--- src/rtl/mulseq_pkg.sv ---
// Shared widths, FSM state type and column-bound helpers for the limb-serial multiplier.
package mulseq_pkg;

  localparam int LIMB_W  = 17;
  localparam int ACC_W   = 48;
  localparam int DSP_A_W = 18;
  localparam int DSP_P_W = 2 * DSP_A_W;

  typedef enum logic [1:0] {
    IDLE  = 2'd0,
    RUN   = 2'd1,
    FLUSH = 2'd2,
    DONE  = 2'd3
  } state_e;

  // First term index i of column k for an n-limb operand.
  function automatic int col_lo(input int k, input int n);
    return (k > n - 1) ? (k - n + 1) : 0;
  endfunction

  // Last term index i of column k; squaring keeps only i <= j.
  function automatic int col_hi(input int k, input int n, input logic sq_mode);
    int hi;
    hi = (k < n - 1) ? k : (n - 1);
    if (sq_mode && ((k / 2) < hi)) begin
      hi = k / 2;
    end
    return hi;
  endfunction

endpackage

--- src/rtl/xilinxdspmuladd.sv ---
// Behavioural model of a single DSP slice: 18x18 multiply plus optional C / PCIN / PCIN>>17 addends.
module xilinxdspmuladd
  import mulseq_pkg::*;
(
  input  logic [DSP_A_W-1:0] dataA,
  input  logic [DSP_A_W-1:0] dataB,
  input  logic [ACC_W-1:0]   dataC,
  input  logic [ACC_W-1:0]   pcin,
  input  logic               doAddC,
  input  logic               doAddPcin,
  input  logic               doAddPcinShifted,
  output logic [ACC_W-1:0]   result
);

  logic [DSP_P_W-1:0] mul_p;

  always_comb begin
    mul_p  = dataA * dataB;
    result = {{(ACC_W - DSP_P_W){1'b0}}, mul_p};
    if (doAddC) begin
      result = result + dataC;
    end
    if (doAddPcin) begin
      result = result + pcin;
    end
    if (doAddPcinShifted) begin
      result = result + (pcin >> LIMB_W);
    end
  end

endmodule

--- src/rtl/mulseq_ctrl.sv ---
// Column-ordered limb-serial multiplier: one partial product per cycle through a single DSP mul-add.
// Optional squaring schedule (i <= j terms only) enabled by defining MULSEQ_SQUARE_EN.
module mulseq_ctrl
  import mulseq_pkg::*;
#(
  parameter int NUM_LIMBS = 4
) (
  input  logic                            clk,
  input  logic                            reset,
  input  logic                            start_valid,
  output logic                            start_ready,
  input  logic [NUM_LIMBS*LIMB_W-1:0]     op_a,
  input  logic [NUM_LIMBS*LIMB_W-1:0]     op_b,
  input  logic                            sq,
  output logic                            res_valid,
  input  logic                            res_ready,
  output logic [2*NUM_LIMBS*LIMB_W-1:0]   product,
  output logic                            busy
);

  localparam int OP_W   = NUM_LIMBS * LIMB_W;
  localparam int PROD_W = 2 * OP_W;
  localparam int KW     = $clog2(2 * NUM_LIMBS);
  localparam int LAST_K = 2 * NUM_LIMBS - 2;

  state_e              state_q, state_d;
  logic [KW-1:0]       k_q, k_d;
  logic [KW-1:0]       i_q, i_d;
  logic [ACC_W-1:0]    acc_q, acc_d;
  logic [PROD_W-1:0]   prod_q, prod_d;
  logic [OP_W-1:0]     a_q, a_d;
  logic [OP_W-1:0]     b_q, b_d;
  logic                sq_mode;

  logic [DSP_A_W-1:0]  dsp_a;
  logic [DSP_A_W-1:0]  dsp_b;
  logic [ACC_W-1:0]    dsp_c;
  logic [ACC_W-1:0]    dsp_res;

  logic [LIMB_W-1:0]   a_limb;
  logic [LIMB_W-1:0]   b_limb;
  logic [OP_W-1:0]     b_src;
  logic                first_term;
  logic                last_term;
  int                  k_int;
  int                  i_int;
  int                  j_int;
  int                  lo_next;

`ifdef MULSEQ_SQUARE_EN
  logic sq_q, sq_d;

  always_comb begin
    sq_d = sq_q;
    if ((state_q == IDLE) && start_valid) begin
      sq_d = sq;
    end
  end

  always_ff @(posedge clk or posedge reset) begin
    if (reset) begin
      sq_q <= 1'b0;
    end else begin
      sq_q <= sq_d;
    end
  end

  assign sq_mode = sq_q;
`else
  logic unused_sq;
  assign unused_sq = sq;
  assign sq_mode   = 1'b0;
`endif

  // Term decode: current (column, row) to limb operands and DSP inputs.
  always_comb begin
    k_int      = int'(k_q);
    i_int      = int'(i_q);
    j_int      = k_int - i_int;
    first_term = (i_int == col_lo(k_int, NUM_LIMBS));
    last_term  = (i_int == col_hi(k_int, NUM_LIMBS, sq_mode));
    lo_next    = col_lo(k_int + 1, NUM_LIMBS);

    b_src  = sq_mode ? a_q : b_q;
    a_limb = a_q[i_int*LIMB_W +: LIMB_W];
    b_limb = b_src[j_int*LIMB_W +: LIMB_W];

    // Off-diagonal square terms appear twice in the full product, so fold the x2 into dataA.
    if (sq_mode && (i_int != j_int)) begin
      dsp_a = {a_limb, 1'b0};
    end else begin
      dsp_a = {1'b0, a_limb};
    end
    dsp_b = {1'b0, b_limb};

    // Opening a new column carries the previous column's upper bits forward.
    if (first_term && (k_q != '0)) begin
      dsp_c = acc_q >> LIMB_W;
    end else begin
      dsp_c = acc_q;
    end
  end

  xilinxdspmuladd u_dsp (
    .dataA            (dsp_a),
    .dataB            (dsp_b),
    .dataC            (dsp_c),
    .pcin             ({ACC_W{1'b0}}),
    .doAddC           (1'b1),
    .doAddPcin        (1'b0),
    .doAddPcinShifted (1'b0),
    .result           (dsp_res)
  );

  always_comb begin
    state_d = state_q;
    k_d     = k_q;
    i_d     = i_q;
    acc_d   = acc_q;
    prod_d  = prod_q;
    a_d     = a_q;
    b_d     = b_q;

    unique case (state_q)
      IDLE: begin
        if (start_valid) begin
          a_d     = op_a;
          b_d     = op_b;
          acc_d   = '0;
          prod_d  = '0;
          k_d     = '0;
          i_d     = '0;
          state_d = RUN;
        end
      end

      RUN: begin
        acc_d = dsp_res;
        if (first_term && (k_q != '0)) begin
          prod_d[(k_int-1)*LIMB_W +: LIMB_W] = acc_q[LIMB_W-1:0];
        end
        if (last_term) begin
          if (k_int == LAST_K) begin
            state_d = FLUSH;
          end else begin
            k_d = k_q + KW'(1);
            i_d = KW'(lo_next);
          end
        end else begin
          i_d = i_q + KW'(1);
        end
      end

      FLUSH: begin
        prod_d[LAST_K*LIMB_W +: LIMB_W]     = acc_q[LIMB_W-1:0];
        prod_d[(LAST_K+1)*LIMB_W +: LIMB_W] = acc_q[2*LIMB_W-1:LIMB_W];
        state_d                             = DONE;
      end

      DONE: begin
        if (res_ready) begin
          state_d = IDLE;
        end
      end

      default: state_d = IDLE;
    endcase
  end

  always_ff @(posedge clk or posedge reset) begin
    if (reset) begin
      state_q <= IDLE;
      k_q     <= '0;
      i_q     <= '0;
      acc_q   <= '0;
      prod_q  <= '0;
      a_q     <= '0;
      b_q     <= '0;
    end else begin
      state_q <= state_d;
      k_q     <= k_d;
      i_q     <= i_d;
      acc_q   <= acc_d;
      prod_q  <= prod_d;
      a_q     <= a_d;
      b_q     <= b_d;
    end
  end

  assign start_ready = (state_q == IDLE);
  assign res_valid   = (state_q == DONE);
  assign busy        = (state_q != IDLE);
  assign product     = prod_q;

endmodule

--- config.mk ---
export PLATFORM = asap7
export DESIGN_NAME = mulseq_ctrl
export DESIGN_NICKNAME = d
export VERILOG_FILES = /design/src/rtl/mulseq_pkg.sv /design/src/rtl/xilinxdspmuladd.sv /design/src/rtl/mulseq_ctrl.sv
export SDC_FILE = /design/constraint.sdc
export NUM_CORES = 2
export LEC_CHECK = 0
export ABC_CLOCK_PERIOD_IN_PS = 3070
export BUFFER_PORTS_ARGS = -buffer_cell BUFx2_ASAP7_75t_R
export CAP_MARGIN = 5
export CORE_AREA = 1.5 1.5 41.4 41.6
export CORNER = WC
export DETAILED_ROUTE_END_ITERATION = 7
export DIE_AREA = 0 0 42.9 43.1
export SYNTH_ARGS = -nofsm -noshare
export SYNTH_HDL_FRONTEND = slang
export SYNTH_HIERARCHICAL = 1
export SYNTH_MINIMUM_KEEP_SIZE = 0
export SYNTH_SLANG_ARGS = --single-unit
export TNS_END_PERCENT = 50
--- constraint.sdc ---
# times in ps, capacitances in fF
create_clock -name clk -period 3070 [get_ports clk]
set_input_delay 460.5 -clock clk [delete_from_list [all_inputs] [get_ports clk]]
set_output_delay 460.5 -clock clk [all_outputs]
set_load 0.5 [all_outputs]
==> reports/results.tsv <==
stage	metric	value	unit
routing	wl_per_cell	2.55	um
routing	m2Wirelength	6720	um
grt	global_route.usage.total	10.5	%
worst_setup_path	worstSetupStartpointType	flop	
worst_setup_path	cpPeakStageDelay	188	ps
clock_network	cts_hold_repair.buffers	0	
grt	grt_max_degree	101	
grt	globalRoute.totalOverflow	0	
worst_setup_path	worst_ep_arrival_time	2885	ps
worst_setup_path	end_kind	flop	
synth	yosysTopAreaCellShare	18.3	%
sta	post-route-min-period	2778	ps
worst_setup_path	worstSetupPathType	reg2reg	
synth	asr_flop_ratio_synth	100	%
placement	gp_congestion	0.584	
cells_and_area	antenna_cells	0	
routing	routed_via_density	7.92	
sta	final_count_of_pins_violating_max_slew	0	
clock_network	cts_post_setup_buffers_inserted	0	
sta	worst_clock_skew	12.9	ps
synth	syn_area	679	um2
synth	synth_seq_cells	328	
clock_network	ctsResizeCount	0	
synth	synth.lib_cells_used.distinct	54	
worst_setup_path	timing.critical_path.mode_cell	FAx1_ASAP7_75t_R	
run	max_cap_violation_count	0	
synth	syn-mean-instance-area	0.118	um2
routing	drtAntennaViolNets	0	
routing	wl_m4	1350	um
routing	dr_wl_m3	8360	um
cells_and_area	drive_gt1_share	34.5	%
outcome	outcome	completed	
worst_hold_path	worstHoldPathType	reg2reg	
grt	first_global_vias	45700	
floorplanning	initial_utilization	42.6	%
synth	synthDominantAreaCellType	DFFASRHQNx1_ASAP7_75t_R	
placement	place.port_buffers	278	
routing	detail_route.drc_violations	0	
grt	grt_pass1_wl	25500	um
synth	synth_sequential_area_ratio	18.3	%
placement	dp_worst_setup_slack	317	ps
clock_network	root_buffer	BUFx8_ASAP7_75t_R	
worst_setup_path	cp_data_required_time	3177	ps
sta	rsz0062_at_grt	false	
floorplanning	core_region_area	1590	um2
routing	routed_wl	16700	um
floorplanning	rows	148	
worst_setup_path	critical_path.slowest_cell	FAx1_ASAP7_75t_R	
clock_network	htree_num_levels	1	
synth	synth_warnings	33	
cells_and_area	area.growth.synth_to_final	4.77	%
cells_and_area	final_nets	6582	
floorplanning	dieHeight	43.1	um
synth	syn-instance-count	5764	
floorplanning	die_area	1850	um2
sta	finalSetupViolCount	0	
sta	max_freq	360	MHz
sta	finalWorstSetupSlack	292	ps
sta	timing.final.crit_share	90.5	%
sta	final_hold_violation_count	0	
clock_network	tritoncts	built	
clock_network	cts_max_path_buffers	3	
clock_network	cts_buffers	21	
routing	highest_layer	M5	
cells_and_area	fill_cell_total_of_the_finished_layout	8459	
routing	routed-via-count	51900	
sta	max_slew.worst_pin.slew	289	ps
floorplanning	io_pins	280	
routing	first_pass_iters	4	
clock_network	clkSlewWorstSetupHoldPaths	24	ps
sta	slew_headroom	9.65	%
sta	fin_setup_tns	0	ps
worst_setup_path	crit_fanout	42	
synth	leading_post_synthesis_cells_by_cell_area	DFFASRHQNx1_ASAP7_75t_R (18%), AND2x2_ASAP7_75t_R (8.0%), FAx1_ASAP7_75t_R (8.0%)	
placement	dpl.hpwl	13300	um
synth	ys.flop_type	DFFASRHQNx1_ASAP7_75t_R	
floorplanning	chipWidth	42.9	um
clock_network	cts_sinks	328	
routing	detailed_router_s_first_iteration_violation_count	1555	
clock_network	clk-insertion-delay-late	139	ps
registers in the layout, summed over array words and instances (netlist names):
name and count:
product 136, i_q 3, state_q 2, a_q 68
b_q 68, acc_q 48, k_q 3
worst paths after layout:
| kind | start | to | slack (ps) | cells after the start |
|---|---|---|---|---|
| worst min register to register | product[51] | product[51] | 82 | 1 |
| worst min-delay path | product[51] | product[51] | 82 | 1 |
| worst max register to register | i_q[0] | acc_q[47] | 292 | 38 |
| worst max-delay path | i_q[0] | acc_q[47] | 292 | 38 |
| min in group asynchronous | reset | product[33] | 368 | 2 |
| max in group asynchronous | reset | b_q[26] | 2349 | 4 |
synth_stat cells, types with 18 or more instances:
| cell | instances |
|---|---|
| AOI221x1_ASAP7_75t_R | 26 |
| AND2x2_ASAP7_75t_R | 623 |
| FAx1_ASAP7_75t_R | 267 |
| AO32x1_ASAP7_75t_R | 91 |
| AND3x1_ASAP7_75t_R | 238 |
| OAI22x1_ASAP7_75t_R | 110 |
| AOI21x1_ASAP7_75t_R | 82 |
| OA211x2_ASAP7_75t_R | 169 |
| XOR2x2_ASAP7_75t_R | 75 |
| NOR2x1_ASAP7_75t_R | 125 |
| AND5x1_ASAP7_75t_R | 25 |
| AOI211x1_ASAP7_75t_R | 57 |
| NAND2x1_ASAP7_75t_R | 481 |
| DFFASRHQNx1_ASAP7_75t_R | 328 |
| MAJx2_ASAP7_75t_R | 108 |
| AND4x1_ASAP7_75t_R | 115 |
| OA21x2_ASAP7_75t_R | 345 |
| INVx1_ASAP7_75t_R | 817 |
| BUFx3_ASAP7_75t_R | 41 |
| NOR3x1_ASAP7_75t_R | 38 |
| OA31x2_ASAP7_75t_R | 18 |
| XNOR2x2_ASAP7_75t_R | 221 |
| OR3x1_ASAP7_75t_R | 179 |
| AO21x1_ASAP7_75t_R | 246 |
| AOI22x1_ASAP7_75t_R | 18 |
| OR5x1_ASAP7_75t_R | 30 |
| OR2x2_ASAP7_75t_R | 107 |
| OAI21x1_ASAP7_75t_R | 96 |
| AO221x1_ASAP7_75t_R | 55 |
| BUFx2_ASAP7_75t_R | 371 |
| AO211x2_ASAP7_75t_R | 40 |
| OR4x1_ASAP7_75t_R | 89 |
| NAND3x1_ASAP7_75t_R | 25 |
| AO31x2_ASAP7_75t_R | 30 |
logic make-up after synthesis:
group	after synthesis	synth area share, %
xor gates and xnor gates	302	7.14
DFF	328	18.3
adders and majority gates	375	10.1
other	2	0.0129
AOI/OAI and AO/OA	1433	26.2
and+or+nand+nor	2079	28.2
buffers and inverters	1245	10.1
per-stage QoR:
stage,utilization (%),instances,instance area [um2],hold slack [ps]
2_1_floorplan,-,6260,701,79.1
3_3_place_gp,44.1,6522,703,81.7
3_5_place_dp,44.1,6522,703,83.1
4_1_cts,44.7,6557,712,83.0
5_1_grt,44.7,6557,712,84.7
6_report,44.7,6557,712,82.1
layout make-up:
| class | count | area (um2) | share of cell area [%] |
|---|---|---|---|
| Inverter | 818 | 35.9 | 5.05 |
| Multi-Input combinational cell | 4189 | 486 | 68.3 |
| Sequential cell | 328 | 124 | 17.5 |
| Timing Repair Buffer | 318 | 23.9 | 3.36 |
| Clock buffer | 27 | 7.33 | 1.03 |
| Tie cell | 498 | 21.8 | 3.06 |
| Clock inverter | 8 | 1.36 | 0.191 |
| Tap cell | 371 | 10.8 | 1.52 |
routing by layer:
| metal | GRT usage [%] | vias up |
|---|---|---|
| M5 | 1.03 | 0 |
| M7 | 0 | - |
| M6 | 0 | 0 |
| M4 | 1.78 | 255 |
| M2 | 26.0 | 29500 |
| M1 | - | 19300 |
| M3 | 21.8 | 2852 |
critical path: cells and delay by family (launching register included):
family	cells	cell delay [ps]
simple gates	8	427
fa+ha+maj	8	833
flops	1	94
buf+inv	5	449
compound gates	12	673
xor+xnor	5	235
cell usage in the layout, fill, tap and decap left out, types with 107 or more instances in the layout:
cell type and count:
INVx1_ASAP7_75t_R 814, AND2x2_ASAP7_75t_R 623, NAND2x1_ASAP7_75t_R 481, OA21x2_ASAP7_75t_R 345, TIEHIx1_ASAP7_75t_R 331, DFFASRHQNx1_ASAP7_75t_R 328, BUFx2_ASAP7_75t_R 302, FAx1_ASAP7_75t_R 267
AO21x1_ASAP7_75t_R 246, AND3x1_ASAP7_75t_R 238, XNOR2x2_ASAP7_75t_R 221, OR3x1_ASAP7_75t_R 179, OA211x2_ASAP7_75t_R 169, TIELOx1_ASAP7_75t_R 167, NOR2x1_ASAP7_75t_R 125, AND4x1_ASAP7_75t_R 115
OAI22x1_ASAP7_75t_R 110, MAJx2_ASAP7_75t_R 108, OR2x2_ASAP7_75t_R 107
Power is left out: the tool's default activity adds up to more than one toggle a clock period on the data nets, which glitch-free logic cannot reach.
